[config.mk]
export PLATFORM = ihp-sg13g2
export DESIGN_NAME = oam_dma_ctrl
export DESIGN_NICKNAME = d
export VERILOG_FILES = /design/src/rtl/gb_mem_pkg.sv /design/src/rtl/oam_dma_ctrl.sv
export SDC_FILE = /design/constraint.sdc
export NUM_CORES = 1
export LEC_CHECK = 0
export ABC_AREA = 0
export BUFFER_PORTS_ARGS = -buffer_cell sg13g2_buf_2
export CAP_MARGIN = 20
export CELL_PAD_IN_SITES_DETAIL_PLACEMENT = 1
export CELL_PAD_IN_SITES_GLOBAL_PLACEMENT = 1
export CORE_MARGIN = 18
export CORE_UTILIZATION = 35
export DETAILED_ROUTE_END_ITERATION = 16
export PLACE_DENSITY = 0.93
export SLEW_MARGIN = 20
export SYNTH_ARGS = -nofsm -noshare
export SYNTH_HDL_FRONTEND = slang
export SYNTH_SLANG_ARGS = --single-unit
[constraint.sdc]
create_clock -name clk -period 1.9 [get_ports clk]
set_input_delay 0.095 -clock clk [delete_from_list [all_inputs] [get_ports clk]]
set_output_delay 0.095 -clock clk [all_outputs]
set_load 0.02 [all_outputs]
[src/rtl/gb_mem_pkg.sv]
// Shared memory-map constants and OAM DMA state encoding for the system bus.
`timescale 1ns/1ps
package gb_mem_pkg;

  localparam logic [15:0] OAM_BASE_ADDR = 16'hFE00;
  localparam logic [15:0] OAM_END_ADDR  = 16'hFE9F;
  localparam int unsigned OAM_BYTES     = 160;
  localparam logic [15:0] DMA_REG_ADDR  = 16'hFF46;

  typedef enum logic [1:0] {
    IDLE  = 2'd0,
    DELAY = 2'd1,
    XFER  = 2'd2
  } dma_state_t;

endpackage

[src/rtl/oam_dma_ctrl.sv]
// OAM DMA writer: snoops FF46 writes and copies 160 source bytes into OAM
// on a fixed byte-slot cadence while holding DMA_ACTIVE for the bus arbiter.
`timescale 1ns/1ps
module oam_dma_ctrl
  import gb_mem_pkg::*;
#(
  parameter int unsigned CYCLES_PER_BYTE = 4,
  parameter int unsigned START_DELAY     = 4
) (
  input  logic        clk,
  input  logic        rst_n,
  input  logic [15:0] ADDR,
  input  logic        WR,
  input  logic [7:0]  MMIO_DATA_out,
  output logic        DMA_RD,
  output logic [15:0] DMA_ADDR,
  input  logic [7:0]  DMA_DATA_in,
  output logic        OAM_WR,
  output logic [15:0] OAM_ADDR,
  output logic [7:0]  OAM_WDATA,
  output logic        DMA_ACTIVE
);

  localparam int unsigned PW = $clog2(CYCLES_PER_BYTE);
  localparam int unsigned DW = (START_DELAY > 1) ? $clog2(START_DELAY) : 1;

  localparam logic [PW-1:0] LAST_PHASE = PW'(CYCLES_PER_BYTE - 1);
  localparam logic [DW-1:0] LAST_DELAY = DW'(START_DELAY - 1);
  localparam logic [7:0]    LAST_INDEX = 8'(OAM_BYTES - 1);

  dma_state_t    state_q, state_d;
  logic [7:0]    src_hi_q, src_hi_d;
  logic [7:0]    index_q, index_d;
  logic [PW-1:0] phase_q, phase_d;
  logic [DW-1:0] delay_q, delay_d;

  logic trigger;
  assign trigger = WR && (ADDR == DMA_REG_ADDR);

  always_comb begin
    state_d  = state_q;
    src_hi_d = src_hi_q;
    index_d  = index_q;
    phase_d  = phase_q;
    delay_d  = delay_q;
    if (trigger) begin
      // Echo RAM pages E0-FF alias work RAM C0-DF.
      src_hi_d = (MMIO_DATA_out >= 8'hE0) ? (MMIO_DATA_out & 8'hDF) : MMIO_DATA_out;
      index_d  = 8'd0;
      phase_d  = '0;
      delay_d  = '0;
      state_d  = DELAY;
    end else begin
      case (state_q)
        IDLE: ;
        DELAY: begin
          if (delay_q == LAST_DELAY) begin
            state_d = XFER;
            phase_d = '0;
          end else begin
            delay_d = delay_q + DW'(1);
          end
        end
        XFER: begin
          if (phase_q == LAST_PHASE) begin
            phase_d = '0;
            if (index_q == LAST_INDEX) begin
              state_d = IDLE;
              index_d = 8'd0;
            end else begin
              index_d = index_q + 8'd1;
            end
          end else begin
            phase_d = phase_q + PW'(1);
          end
        end
        default: state_d = IDLE;
      endcase
    end
  end

  always_ff @(posedge clk or negedge rst_n) begin
    if (!rst_n) begin
      state_q  <= IDLE;
      src_hi_q <= 8'd0;
      index_q  <= 8'd0;
      phase_q  <= '0;
      delay_q  <= '0;
    end else begin
      state_q  <= state_d;
      src_hi_q <= src_hi_d;
      index_q  <= index_d;
      phase_q  <= phase_d;
      delay_q  <= delay_d;
    end
  end

  // Addresses are zeroed whenever their strobe is low, which keeps them 0 in IDLE.
  always_comb begin
    DMA_RD     = (state_q == XFER) && (phase_q == PW'(0));
    OAM_WR     = (state_q == XFER) && (phase_q == PW'(1));
    DMA_ACTIVE = (state_q != IDLE);
    DMA_ADDR   = DMA_RD ? {src_hi_q, index_q} : 16'h0000;
    OAM_ADDR   = OAM_WR ? (OAM_BASE_ADDR + {8'h00, index_q}) : 16'h0000;
    OAM_WDATA  = OAM_WR ? DMA_DATA_in : 8'h00;
  end

endmodule

[ihp-sg13g2_excerpts/config.mk]
# From ihp-sg13g2/config.mk (excerpt)
# The design's config.mk overrides what is set with ?=.
export DONT_USE_CELLS += \
sg13g2_lgcp_1 \
sg13g2_sighold \
sg13g2_slgcp_1 \
sg13g2_dfrbp_2
export CORE_MARGIN ?= 17.5
export PLACE_DENSITY ?= 0.65
export MIN_ROUTING_LAYER    ?= Metal2
export MAX_ROUTING_LAYER    ?= Metal5
[ihp-sg13g2_excerpts/tech.lef]
# From ihp-sg13g2/lef/sg13g2_tech.lef (excerpt)
LAYER Metal1
  TYPE ROUTING ;
  DIRECTION HORIZONTAL ;
  PITCH 0.42 ;
  WIDTH 0.16 ;
END Metal1
LAYER Metal2
  TYPE ROUTING ;
  DIRECTION VERTICAL ;
  PITCH 0.48 ;
  WIDTH 0.20 ;
END Metal2
LAYER Metal3
  TYPE ROUTING ;
  DIRECTION HORIZONTAL ;
  PITCH 0.42 ;
  WIDTH 0.20 ;
END Metal3
LAYER Metal4
  TYPE ROUTING ;
  DIRECTION VERTICAL ;
  PITCH 0.48 ;
  WIDTH 0.20 ;
END Metal4
LAYER Metal5
  TYPE ROUTING ;
  DIRECTION HORIZONTAL ;
  PITCH 0.42 ;
  WIDTH 0.20 ;
END Metal5
# From ihp-sg13g2/lef/sg13g2_stdcell.lef (excerpt)
SITE CoreSite
  CLASS CORE ;
  SIZE 0.48 BY 3.78 ;
END CoreSite
[ihp-sg13g2_excerpts/setRC.tcl]
# From ihp-sg13g2/setRC.tcl (excerpt)
# kohm/um and pF/um, for estimates until the routed wires are extracted.
set_layer_rc -layer Metal2 -resistance 2.53519E-03 -capacitance 1.69121E-04
set_layer_rc -layer Metal3 -resistance 1.54329E-03 -capacitance 1.82832E-04
set_layer_rc -layer Metal4 -resistance 6.31424E-04 -capacitance 1.66454E-04
set_layer_rc -layer Metal5 -resistance 6.84051E-04 -capacitance 8.57431E-05
set_wire_rc -signal -resistance 2.07259E-03 -capacitance 1.73072E-04
set_wire_rc -clock -resistance 2.48603E-03 -capacitance 1.44812E-04
[ihp-sg13g2_excerpts/cells.lib]
/* An excerpt, not the whole library; the values are those that the flow read. It holds, for a
   selection of cell families, the type with the most instances after synthesis (run 1). It also
   covers part of the worst setup path after layout (run 1). Some of that path's arcs have their
   delay table, in full. Everything else is left out. */
/* ihp-sg13g2/lib/sg13g2_stdcell_typ_1p20V_25C.lib */
library (sg13g2_stdcell_typ_1p20V_25C) {
  delay_model : table_lookup;
  capacitive_load_unit (1,pf);
  leakage_power_unit : "1pW";
  time_unit : "1ns";
  voltage_unit : "1V";
  nom_temperature : 25;
  nom_voltage : 1.2;
  operating_conditions (sg13g2_stdcell_typ_1p20V_25C) {
    process : 1;
    temperature : 25;
    voltage : 1.2;
  }
  lu_table_template (TIMING_DELAY_7x7ds1) {
    variable_1 : input_net_transition;
    variable_2 : total_output_net_capacitance;
  }
  cell (sg13g2_and2_1) {
    area : 9.072;
    cell_leakage_power : 137.61;
    pin (X) {
      direction : "output";
      function : "(A*B)";
    }
    pin (A) {
      direction : "input";
      capacitance : 0.00254256;
    }
    pin (B) {
      direction : "input";
      capacitance : 0.00253612;
    }
  }
  cell (sg13g2_buf_1) {
    area : 7.2576;
    cell_leakage_power : 110.317;
    pin (X) {
      direction : "output";
      function : "A";
    }
    pin (A) {
      direction : "input";
      capacitance : 0.00226339;
    }
  }
  cell (sg13g2_buf_2) {
    area : 9.072;
    pin (X) {
      direction : "output";
      function : "A";
      timing () {
        related_pin : "A";
        timing_sense : positive_unate;
        timing_type : combinational;
        cell_rise (TIMING_DELAY_7x7ds1) {
          index_1 ("0.0186, 0.0966, 0.174, 0.3294, 0.6408, 1.263, 2.5074");
          index_2 ("0.001, 0.0468, 0.078, 0.1296, 0.216, 0.36, 0.6");
          values ( \
            "0.0560683, 0.126202, 0.169967, 0.241918, 0.362315, 0.562233, 0.895548", \
            "0.0935084, 0.164723, 0.20844, 0.280341, 0.400506, 0.601202, 0.934418", \
            "0.117733, 0.190429, 0.234213, 0.306203, 0.42641, 0.626761, 0.960431", \
            "0.152792, 0.229717, 0.272788, 0.344359, 0.46425, 0.664215, 0.997503", \
            "0.200937, 0.287749, 0.330368, 0.401223, 0.520785, 0.719891, 1.05289", \
            "0.26609, 0.368462, 0.411913, 0.48229, 0.601108, 0.800279, 1.13212", \
            "0.354724, 0.48041, 0.528316, 0.600564, 0.719995, 0.917843, 1.24889" \
          );
        }
      }
    }
    pin (A) {
      direction : "input";
      capacitance : 0.00261926;
    }
  }
  cell (sg13g2_dfrbpq_1) {
    area : 48.9888;
    cell_leakage_power : 510.516;
    pin (Q) {
      direction : "output";
      function : "IQ";
      timing () {
        related_pin : "CLK";
        timing_sense : non_unate;
        timing_type : rising_edge;
        cell_fall (TIMING_DELAY_7x7ds1) {
          index_1 ("0.0186, 0.0966, 0.174, 0.3294, 0.6408, 1.263, 2.5074");
          index_2 ("0.001, 0.0234, 0.039, 0.0648, 0.108, 0.18, 0.3");
          values ( \
            "0.154285, 0.209118, 0.243731, 0.300859, 0.396453, 0.555453, 0.820278", \
            "0.191894, 0.246853, 0.281603, 0.338701, 0.434144, 0.593605, 0.857955", \
            "0.217177, 0.272107, 0.306819, 0.363899, 0.459339, 0.618299, 0.883161", \
            "0.253708, 0.308658, 0.343414, 0.400468, 0.495945, 0.654813, 0.919667", \
            "0.304544, 0.359502, 0.394272, 0.451322, 0.546755, 0.705678, 0.97054", \
            "0.373717, 0.428682, 0.463415, 0.520528, 0.615938, 0.774976, 1.03977", \
            "0.460282, 0.51517, 0.549932, 0.607023, 0.702482, 0.861511, 1.12629" \
          );
        }
      }
    }
    pin (CLK) {
      direction : "input";
      capacitance : 0.00276968;
    }
    pin (D) {
      direction : "input";
      capacitance : 0.00141962;
    }
    pin (RESET_B) {
      direction : "input";
      capacitance : 0.00508666;
    }
    ff (IQ,IQN) {
      clear : "RESET_B'";
      clocked_on : "CLK";
      next_state : "D";
    }
  }
  cell (sg13g2_nor3_2) {
    area : 16.3296;
    pin (Y) {
      direction : "output";
      function : "!(A+B+C)";
      timing () {
        related_pin : "C";
        timing_sense : negative_unate;
        timing_type : combinational;
        cell_rise (TIMING_DELAY_7x7ds1) {
          index_1 ("0.0186, 0.0966, 0.174, 0.3294, 0.6408, 1.263, 2.5074");
          index_2 ("0.001, 0.0468, 0.078, 0.1296, 0.216, 0.36, 0.6");
          values ( \
            "0.0462979, 0.253526, 0.390759, 0.617562, 0.997037, 1.62928, 2.68308", \
            "0.0695274, 0.282839, 0.420789, 0.648393, 1.02916, 1.66096, 2.71514", \
            "0.0837911, 0.313448, 0.451341, 0.678827, 1.05892, 1.69223, 2.74592", \
            "0.103388, 0.372808, 0.514885, 0.74282, 1.1224, 1.75539, 2.80949", \
            "0.131708, 0.469908, 0.631673, 0.872589, 1.25616, 1.88833, 2.94145", \
            "0.171893, 0.606864, 0.806901, 1.08925, 1.50625, 2.1514, 3.20189", \
            "0.229713, 0.794729, 1.05377, 1.40776, 1.91268, 2.63493, 3.73142" \
          );
        }
      }
    }
    pin (A) {
      direction : "input";
      capacitance : 0.00575969;
    }
    pin (B) {
      direction : "input";
      capacitance : 0.0057518;
    }
    pin (C) {
      direction : "input";
      capacitance : 0.00557185;
    }
  }
}
[The excerpt's cells in the synthesized netlist (run 1)]
Instances and area
  and2_1: number 35, total area 317.5 µm²
  dfrbpq_1: number 22, total area 1077.8 µm²
  buf_1: number 12, total area 87.1 µm²
  nor3_2: number 2, total area 32.7 µm²
  buf_2: number 1, total area 9.1 µm²
  types not in the excerpt (22): number 76, total area 832.8 µm²
  all cells: number 148, total area 2356.9 µm²

[Slew, load and delay along the final worst setup path (run 1)]
Loads are pin plus wire capacitance. Wire resistance can move a delay away from a plain table lookup.
Start of the path
  kind: reg2out
  clock arrival at the launching flip-flop: 0.1861 ns
Arc by arc
  dfrbpq_1: timing arc CLK -> Q, transitions rise -> fall, input wire delay 0.0000 ns, input slew 0.0422 ns, load 0.0345 pF, cell delay 0.2447 ns, output arrival 0.4308 ns
  nand2b_1: timing arc A_N -> Y, transitions fall -> fall, input wire delay 0.0006 ns, input slew 0.1109 ns, load 0.0126 pF, cell delay 0.1487 ns, output arrival 0.5801 ns
  nor3_2: timing arc C -> Y, transitions fall -> rise, input wire delay 0.0001 ns, input slew 0.0933 ns, load 0.0350 pF, cell delay 0.2261 ns, output arrival 0.8063 ns
  buf_1: timing arc A -> X, transitions rise -> rise, input wire delay 0.0005 ns, input slew 0.2488 ns, load 0.0171 pF, cell delay 0.1669 ns, output arrival 0.9737 ns
  buf_1: timing arc A -> X, transitions rise -> rise, input wire delay 0.0001 ns, input slew 0.0811 ns, load 0.0218 pF, cell delay 0.1376 ns, output arrival 1.1114 ns
  buf_2: timing arc A -> X, transitions rise -> rise, input wire delay 0.0002 ns, input slew 0.0963 ns, load 0.0250 pF, cell delay 0.1305 ns, output arrival 1.2421 ns
End of the path
  arrival: 1.2426 ns
  required time: 1.8050 ns
  path slack: 0.5624 ns

==> results of run 1 <==
==> final cells by class <==
cell class / instances / area [µm²]
clock buffer: 5 / 72.58
clock inverter: 2 / 10.89
fill: 475 / 3349
inverter: 5 / 27.22
multi-input combinational: 107 / 1149
sequential: 22 / 1078
tie: 1 / 7.258
timing repair buffer: 89 / 783.8
==> synth_stat cells <==
cell | instances | area share (%)
nor4_2 | 2 | 1.8
nand3b_1 | 2 | 1.1
o21ai_1 | 4 | 1.5
nand3_1 | 6 | 2.3
nand2b_1 | 1 | 0.38
or3_1 | 2 | 1.1
nand4_1 | 6 | 2.8
inv_1 | 5 | 1.2
nor2_1 | 10 | 3.1
nor3_2 | 2 | 1.4
tielo | 1 | 0.31
a221oi_1 | 2 | 1.2
buf_2 | 1 | 0.38
a21oi_1 | 8 | 3.1
and2_1 | 35 | 13
nor4_1 | 1 | 0.46
nor2b_2 | 1 | 0.54
dfrbpq_1 | 22 | 46
xor2_1 | 4 | 2.5
and3_1 | 2 | 1.1
mux2_1 | 9 | 6.9
nor2b_1 | 3 | 1.2
nand2_1 | 3 | 0.92
buf_1 | 12 | 3.7
xnor2_1 | 1 | 0.62
or2_1 | 2 | 0.77
a21o_1 | 1 | 0.54
==> through the flow <==
step,util (%),hold slack [ps],cells
after floorplan,-,192.0,148
after detailed placement,47.00,269.4,224
final,48.29,78.57,231
after global routing,48.29,65.53,231
after global placement,47.00,267.0,224
after CTS,48.29,72.71,231
==> worst max-delay path, delay by kind of cell, from the launching register on <==
kind	cells	cell delay, ps
buffers and inverters	3	440
and+or+nand+nor	2	380
DFF	1	240
==> logic make-up after synthesis <==
family | count (synthesis) | synth area share (%)
other | 1 | 0.3079
buffers and inverters | 18 | 5.235
and+or+nand+nor | 78 | 32.33
xor gates and xnor gates | 5 | 3.079
muxes | 9 | 6.928
AOI/OAI and AO/OA | 15 | 6.390
DFF | 22 | 45.73
==> state kept, by name (all words and copies together) (netlist names) <==
name / flops
state_q: 2
phase_q: 2
src_hi_q: 8
delay_q: 2
index_q: 8
==> worst max-delay path by stage <==
stage,end,slack [ps]
floorplan,OAM_ADDR[0],850
finish,OAM_ADDR[12],560
detailed placement,index_q[4],650
global placement,index_q[2],710
CTS,OAM_ADDR[12],520
global route,OAM_ADDR[12],400
==> power groups by stage <==
| stage | Combinational [W] | Sequential [W] | Clock (W) |
|---|---|---|---|
| after floorplan | 0.000312 | 0.000769 | 0 |
| after global placement | 0.000504 | 0.000784 | 0 |
| after detailed placement | 0.000517 | 0.000788 | 0 |
| after CTS | 0.000520 | 0.000779 | 0.000210 |
| after global routing | 0.000565 | 0.000790 | 0.000228 |
| final | 0.000511 | 0.000778 | 0.000206 |
==> routing by layer <==
metal,vias up,wire (µm)
Metal1,676,-
Metal2,554,3218
Metal3,11,2815
Metal4,0,93
Metal5,-,0
==> metrics.md, run 1 <==
| Metric | Value |
|---|---|
| FF-to-FF setup slack | `roughly 660 ps` |
| CP peak stage delay | `240 ps` |
| Routing usage on Metal2 | `15.81%` |
| Rel. slew slack | `90.08%` |
| Yosys warnings | `1` |
| Worst EP required | `between 1500 and 2000 ps` |
| Sequential share of power | `a little over half` |
| Worst-case reg-to-reg path depth | `5` |
| Drt first pass iters | `4` |
| Area of placed instances | `3045 µm²` |
| P_leak | `about 200 nW` |
| Final ANT Viol Nets | `0` |
| Post-CTS Hold Fix Bufs | `0` |
| Crit-path slowest cell | `dfrbpq_1` |
| Crit-path most repeated cell | `buf_1` |
| Seq/Total Area, Yosys | `45.73%` |
| Routed WL per cell | `26.52 µm` |
| Worst clock skew | `5.438 ps` |
| Max-fanout violation count | `0` |
| Crit end category | `output port` |
| Via count | `1,241` |
| Busiest layer in global routing | `Metal2` |
| N_taps | `0` |
| Sw Share | `30.92%` |
| Nets | `266` |
| VDD IR-drop max | `3.889 mV` |
| Unrepaired setup endpoints after global routing | `false` |
| Tmin final | `about 1300 ps` |
| Worst-case clock buffer depth | `2` |
| Final Slew Violations | `0` |
| Clock transition at path regs | `40 ps` |
| RR Startpoint | `state_q[1]` |
| Most frequent cells in the layout | `buf_2 (76), and2_1 (35), dfrbpq_1 (22), buf_1 (13), nor2_1 (10)` |
| Clock latency at the later pin of the worst-skew pair | `190 ps` |
| Yosys reg bits | `22` |
| Worst setup margin | `562.4 ps` |
| Diodes inserted | `0` |
| Final setup fails | `0` |
| Crit-path max FO | `8` |
| Final period util | `70.40%` |
| DRT iter0 DRCs | `121` |
| Worst slew pin tran | `248.8 ps` |
| Max frequency | `747.6 MHz` |
| Drt total wl | `6127 µm` |
| Initial antenna violation count | `0` |
| Hold WC Path Type | `primary input to async pin` |
| CTS-repair resized insts | `0` |
| DIE WIDTH | `118.1 µm` |
| CTS buffer count | `5` |
| P_int | `0.001032 W` |
| Grt total ovfl | `0` |
| GRT Overall Usage | `6.235%` |
| DR vias/cell | `5.372` |
| Cell variety after synth | `27` |
| # H-tree levels | `2` |
| Placeable Area | `6477 µm²` |
| HPWL after DPL | `between 5000 and 6000 µm` |
| Total power | `0.001495 W` |
| Status | `completed` |
| MaxCap Viol Count | `0` |
| Metal4 GRT Util | `0.2401%` |
| TNS Setup | `0 ps` |
| # rows | `21` |
| Logic pwr share | `approximately 34%` |
| Area of the mapped netlist | `2357 µm²` |
| Sw power | `0.0004621 W` |
| Postcts setup bufs | `0` |
| Clock Sinks | `22` |
| Area Growth Syn to Fin | `32.72%` |
| DRC | `0` |
| Post-Place Worst Slack | `651.1 ps` |
| Die height | `118.1 µm` |
| Worst Path Arrival | `1240 ps` |
| WS Path Type | `register to output port` |
| Metal3 GRT Util | `9.692%` |
| RePlAce Congestion | `just over 0.5` |
| Syn nets | `183` |
| Die area | `around 14,000 µm²` |
| Vias in the first global route | `1,363` |
| First-pass GRT wire length | `between 9000 and 10,000 µm` |
| Share of cells above drive strength 1 | `37.23%` |
| IO Pins | `78` |
| Crit start category | `register` |
| CTS tree | `built` |
| Largest net degree at the start of global routing | `9` |
| Reg2Reg Capture Point | `index_q[6]` |
| Clk pwr share | `between 10% and 20%` |
| Syn Inst Count | `between 100 and 150` |
| Final Hold Viols | `0` |
| Post-Syn Area per Cell | `15.93 µm²` |
| Most common cell after layout, fill and taps aside | `buf_2` |
| Root Buffer | `buf_4` |
| Number of I/O port buffers | `76` |
| Initial Util | `36.39%` |
| Pwr/cell area | `477.8 nW/µm²` |
| Finished Cell Area | `3128 µm²` |
| Critical path cell sequence | `nand2b_1 -> nor3_2 -> buf_1 -> buf_1 -> buf_2` |
| Critical Path Source | `state_q[0]` |
Note: power is estimated with default switching activity, not from simulation.
==> run 2, diff against run 1 <==
- CORE_UTILIZATION: 35 -> 31
- PLACE_DENSITY: 0.93 -> 0.88
- clock period: 1.9 -> 1.23 ns (I/O delays scaled with it)
==> metrics.md, run 2 (synthesized netlist as in run 1, its figures left out) <==
| Metric | Value |
|---|---|
| Crit-path slowest cell | `dfrbpq_2` |
| Grt total ovfl | `0 (unchanged)` |
| Top routing layer used | `Metal4` |
| Clock Sinks | `22 (unchanged)` |
| Final setup fails | `0 (unchanged)` |
| Worst-case clock buffer depth | `2 (unchanged)` |
| Via count | `1,304 (+5.1%)` |
| Worst Path Arrival | `1060 ps (-180 ps)` |
| Pwr/cell area | `734.7 nW/µm² (+54%)` |
| Nets | `272 (+2.3%)` |
| Critical path cell sequence | `nand2b_2 -> nor3_2 -> buf_2 -> and2_1 -> buf_2` |
| Largest net degree at the start of global routing | `9 (unchanged)` |
| CTS buffer count | `5 (unchanged)` |
| Final period util | `91.55%` |
| CTS tree | `built` |
| Crit start category | `register` |
| DP Cell Count | `225 (+0.45%)` |
| Area Growth Syn to Fin | `35.41%` |
| Fillcell total | `549 (+16%)` |
| Worst slew pin tran | `223.5 ps (-25.32 ps)` |
| Post-Place Worst Slack | `144.7 ps (-506.4 ps)` |
| DR vias/cell | `5.502 (+2.4%)` |
| Initial Util | `32.62% (-3.8 points)` |
| Worst clock skew | `3.642 ps (-1.796 ps)` |
| DRT iter0 DRCs | `79 (-35%)` |
| Metal2 WL | `3082 µm (-4.2%)` |
| Vias in the first global route | `1,438 (+5.5%)` |
| WS Path Type | `register to output port` |
| Root Buffer | `buf_4` |
| Number of I/O port buffers | `76 (unchanged)` |
| Max-fanout violation count | `0 (unchanged)` |
| Placeable Area | `7225 µm² (+12%)` |
| MaxCap Viol Count | `0 (unchanged)` |
| Crit-path max FO | `6 (-2)` |
| DRC | `0 (unchanged)` |
| Metal4 wire length | `13 µm (-86%)` |
| DIE WIDTH | `123.2 µm (+4.3%)` |
| Top delay family on crit path | `simple AND/OR/NAND/NOR gates` |
| P_leak | `242.6 nW (+20%)` |
| Routed WL per cell | `25.96 µm (-2.1%)` |
| Largest regs | `index_q x8, src_hi_q x8` |
| N_taps | `0 (unchanged)` |
| Drt total wl | `6152 µm (+0.41%)` |
| Crit end category | `output port` |
| Crit-path most repeated cell | `buf_2` |
| Status | `completed` |
| CP peak stage delay | `210 ps (-30 ps)` |
| Drt first pass iters | `4 (unchanged)` |
| Worst setup margin | `103.9 ps (-458.4 ps)` |
| Hold WC Path Type | `primary input to register` |
| Worst EP required | `1170 ps (-630 ps)` |
| Rel. slew slack | `91.09% (+1.0 points)` |
| RePlAce Congestion | `0.5893 (+14%)` |
| Clock latency at the later pin of the worst-skew pair | `190 ps (about the same)` |
| Final Slew Violations | `0 (unchanged)` |
| Most frequent cells in the layout | `buf_2 (81), and2_1 (35), dfrbpq_1 (20), buf_1 (14), nor2_1 (10)` |
| Most common cell after layout, fill and taps aside | `buf_2` |
| Max frequency | `888.1 MHz` |
| # H-tree levels | `2 (unchanged)` |
| Final ANT Viol Nets | `0 (unchanged)` |
| # rows | `22 (+4.8%)` |
| First-pass GRT wire length | `9590 µm (+0.15%)` |
| Final Hold Viols | `0 (unchanged)` |
| FF+latch area | `1081 µm² (+0.34%)` |
| Final non-filler cell total | `237 (+2.6%)` |
| Unrepaired setup endpoints after global routing | `false` |
| HPWL after DPL | `5140 µm (-1.4%)` |
| Tmin final | `between 1000 and 1500 ps` |
| WL Metal3 | `3056 µm (+8.6%)` |
| Clock transition at path regs | `50 ps (about the same)` |
| Area taken by multi-input logic gates | `1154 µm² (+0.47%)` |
| Share of cells above drive strength 1 | `40.08% (+2.9 points)` |
| Die area | `15,180 µm² (+8.9%)` |
| Diodes inserted | `0 (unchanged)` |
| Die height | `123.2 µm (+4.3%)` |
| Bufs and invs on worst path | `2 (-1)` |
| VDD IR-drop max | `4.724 mV (+21%)` |
| Initial antenna violation count | `0 (unchanged)` |
| GRT Overall Usage | `5.546% (-0.69 points)` |
| IO Pins | `78 (unchanged)` |
-- run 2: where the power goes --
part | switching, W | internal [W] | total, W
registers | 0.000110 | 0.00111 | 0.00122
logic | 0.000459 | 0.000355 | 0.000814
clock network | 0.000160 | 0.000155 | 0.000315
total | 0.000729 | 0.00162 | 0.00234
-- run 2: path summary, 6_finish.rpt --
kind	to	slack, ps	cells after the start	start
worst min-delay path	src_hi_q[2]	60	2	MMIO_DATA_out[2]
worst max-delay path	OAM_ADDR[3]	100	5	state_q[0]
max in group asynchronous	index_q[1]	810	2	rst_n
worst min register to register	src_hi_q[3]	320	1	src_hi_q[3]
worst max register to register	index_q[2]	190	5	state_q[1]
min in group asynchronous	state_q[0]	120	1	rst_n
-- run 2: per-layer routing --
metal / vias to the layer above / GRT usage, %
Metal1: 684 / -
Metal5: - / 0
Metal3: 4 / 9.477
Metal2: 616 / 13.14
Metal4: 0 / 0
-- run 2: layout make-up --
| class | instances | share of cell area, % |
|---|---|---|
| multi-input cells | 107 | 36.16 |
| flip-flops and latches | 22 | 33.88 |
| repair buffers | 95 | 26.21 |
| clock buffers | 5 | 2.274 |
| inverters | 5 | 0.9096 |
| clock inverters | 2 | 0.3411 |
| tie cells | 1 | 0.2274 |
-- run 2: per-stage QoR --
step                      area, µm²  total power, W  TNS [ps]  util, %  hold slack (ps)
final                          3192        0.002345         0    44.17            58.03
after global routing           3192        0.002474         0    44.17            42.83
after CTS                      3146        0.002354    -2.556    43.55            49.19
after detailed placement       3055        0.002032         0    42.29            252.0
after global placement         3055        0.001997         0    42.29            251.9
after floorplan                2357        0.001671         0        -            158.5
-- run 2: timing repair --
item,CTS,global route
hold buffers,0,0
resized for setup,0,7
setup buffers,1,4
setup endpoints to repair,12,37
pin swaps,1,1
==> run 3, diff against run 2 <==
- CORE_ASPECT_RATIO: default -> 0.75
==> metrics.md, run 3 (synthesized netlist as in run 1, its figures left out) <==
| Metric | Value |
|---|---|
| Status | `completed` |
| Worst Path Arrival | `1090 ps (+30 ps)` |
| DIE WIDTH | `136.7 µm (+11%)` |
| MaxCap Viol Count | `0 (unchanged)` |
| Die area | `15,240 µm² (+0.43%)` |
| Hold WC Path Type | `primary input to register` |
| Root Buffer | `buf_4` |
| Most common cell after layout, fill and taps aside | `buf_2` |
| Crit-path max FO | `7 (+1)` |
| Most frequent cells in the layout | `buf_2 (82), and2_1 (34), dfrbpq_1 (21), buf_1 (17), nor2_1 (10)` |
| N_taps | `0 (unchanged)` |
| Drt total wl | `6226 µm (+1.2%)` |
| Final ANT Viol Nets | `0 (unchanged)` |
| Worst slew pin tran | `225.8 ps (+2.349 ps)` |
| DR vias/cell | `5.351 (-2.7%)` |
| Largest regs | `index_q x8, src_hi_q x8` |
| Final Core Density | `45.05% (+0.88 points)` |
| Post-Place Worst Slack | `95.42 ps (-49.31 ps)` |
| Rel. slew slack | `90.99% (-0.094 points)` |
| Critical Path Source | `state_q[0]` |
| Pwr/cell area | `728.3 nW/µm² (-0.87%)` |
| TNS Setup | `0 ps (unchanged)` |
| Final Hold Viols | `0 (unchanged)` |
| RR Startpoint | `phase_q[1]` |
| Worst setup margin | `77.47 ps (-26.48 ps)` |
| Final period util | `93.70% (+2.2 points)` |
| Crit end category | `output port` |
| Nets | `277 (+1.8%)` |
| Worst-case reg-to-reg path depth | `5 (unchanged)` |
| Routed WL per cell | `25.73 µm (-0.89%)` |
| Max-fanout violation count | `0 (unchanged)` |
| FF-to-FF setup slack | `160 ps (-30 ps)` |
| Drt first pass iters | `4 (unchanged)` |
| Largest net degree at the start of global routing | `9 (unchanged)` |
| WS Path Type | `register to output port` |
| P_leak | `240.3 nW (-0.93%)` |
| # rows | `19 (-14%)` |
| Worst-case clock buffer depth | `2 (unchanged)` |
| Diodes inserted | `0 (unchanged)` |
| Critical path cell sequence | `nand2b_2 -> nor3_2 -> buf_2 -> buf_1 -> and2_2 -> buf_8` |
| Vias in the first global route | `1,360 (-5.4%)` |
| Share of cells above drive strength 1 | `40.08% (about the same)` |
| CTS buffer count | `5 (unchanged)` |
| Clock Sinks | `22 (unchanged)` |
| # H-tree levels | `2 (unchanged)` |
| Final setup fails | `0 (unchanged)` |
| CP peak stage delay | `210 ps (about the same)` |
| Max frequency | `867.7 MHz (-2.3%)` |
| Clock transition at path regs | `40 ps (about the same)` |
| VDD IR-drop max | `4.796 mV (+1.5%)` |
| HPWL after DPL | `5057 µm (-1.6%)` |
| Area Growth Syn to Fin | `37.72%` |
| Via count | `1,295 (-0.69%)` |
| Total power | `0.002364 W (+0.82%)` |
| Initial Util | `32.71% (+0.090 points)` |
| GRT Overall Usage | `5.472% (-0.074 points)` |
| Clock latency at the later pin of the worst-skew pair | `190 ps (about the same)` |
| Placeable Area | `7205 µm² (-0.28%)` |
| DRC | `0 (unchanged)` |
| DRT iter0 DRCs | `91 (+15%)` |
| Reg2Reg Capture Point | `index_q[4]` |
| Initial antenna violation count | `0 (unchanged)` |
| First-pass GRT wire length | `9266 µm (-3.4%)` |
| RePlAce Congestion | `0.5484 (-6.9%)` |
| Crit start category | `register` |
| Worst clock skew | `2.739 ps (-0.9033 ps)` |
| Worst EP required | `1170 ps (about the same)` |
| IO Pins | `78 (unchanged)` |
| Final Slew Violations | `0 (unchanged)` |
| CTS tree | `built` |
| Grt total ovfl | `0 (unchanged)` |
| Crit-path slowest cell | `dfrbpq_2` |
| Number of I/O port buffers | `76 (unchanged)` |
| Post-CTS Hold Fix Bufs | `0 (unchanged)` |
| End point of the critical path | `OAM_WDATA[0]` |
| Tmin final | `1153 ps (+26.48 ps)` |
| Die height | `111.5 µm (-9.5%)` |
## run 3: changes by cell type in the layout (fill, tap and decap cells not counted)
cell | before | now
and2_1 | 35 | 34
dfrbpq_1 | 20 | 21
and2_2 | 0 | 1
buf_2 | 81 | 82
dfrbpq_2 | 2 | 1
buf_8 | 0 | 1
buf_1 | 14 | 17
## run 3: how the worst min path moves through the flow
stage	cells past startpoint	slack, ps	startpoint	end
final	2	60	MMIO_DATA_out[1]	src_hi_q[1]
after global routing	2	50	MMIO_DATA_out[1]	src_hi_q[1]
after CTS	2	50	MMIO_DATA_out[0]	src_hi_q[0]
after detailed placement	2	250	MMIO_DATA_out[0]	src_hi_q[0]
after global placement	2	250	MMIO_DATA_out[0]	src_hi_q[0]
after floorplan	0	160	rst_n	delay_q[0]
## run 3: area by class of cell
type / count / area, µm²
fill: 526 / 3959
clock buffer: 5 / 72.58
inverter: 5 / 29.03
clock inverter: 2 / 10.89
tie: 1 / 7.258
sequential: 22 / 1080
multi-input combinational: 107 / 1156
timing repair buffer: 100 / 890.9
## run 3: what timing repair did
item / in CTS / in global routing
setup endpoints to repair: 21 / 25
resized for setup: 4 / 5
setup buffers: 2 / 6
endpoints found under the hold margin: 0 / 0
pin swaps: 1 / 1
## run 3: worst max-delay path: cells and delay by family (launching register included)
family	cells	cell delay [ps]
buffers and inverters	3	300
flip-flops	1	210
AND/OR/NAND/NOR	3	390
## run 3: metal layers
layer	GRT usage (%)	wire, µm	up-vias	share of wire [%]
Metal4	0	96	0	1.5
Metal2	13.28	3399	583	55
Metal1	-	-	694	-
Metal5	0	0	-	0
Metal3	9.037	2731	18	44
## run 3: report_power, final
part           total [W]  internal, W  switching, W
clock network   0.000310     0.000155      0.000156
logic           0.000863     0.000375      0.000488
registers        0.00119      0.00110     0.0000858
total            0.00236      0.00163      0.000729
## run 3: per-stage QoR
| step | area, µm² | instances | hold WS (ps) |
|---|---|---|---|
| after global routing | 3246 | 242 | 49.02 |
| final | 3246 | 242 | 60.10 |
| after global placement | 3070 | 227 | 252.1 |
| after CTS | 3177 | 236 | 52.92 |
| after floorplan | 2357 | 148 | 158.5 |
| after detailed placement | 3070 | 227 | 253.7 |
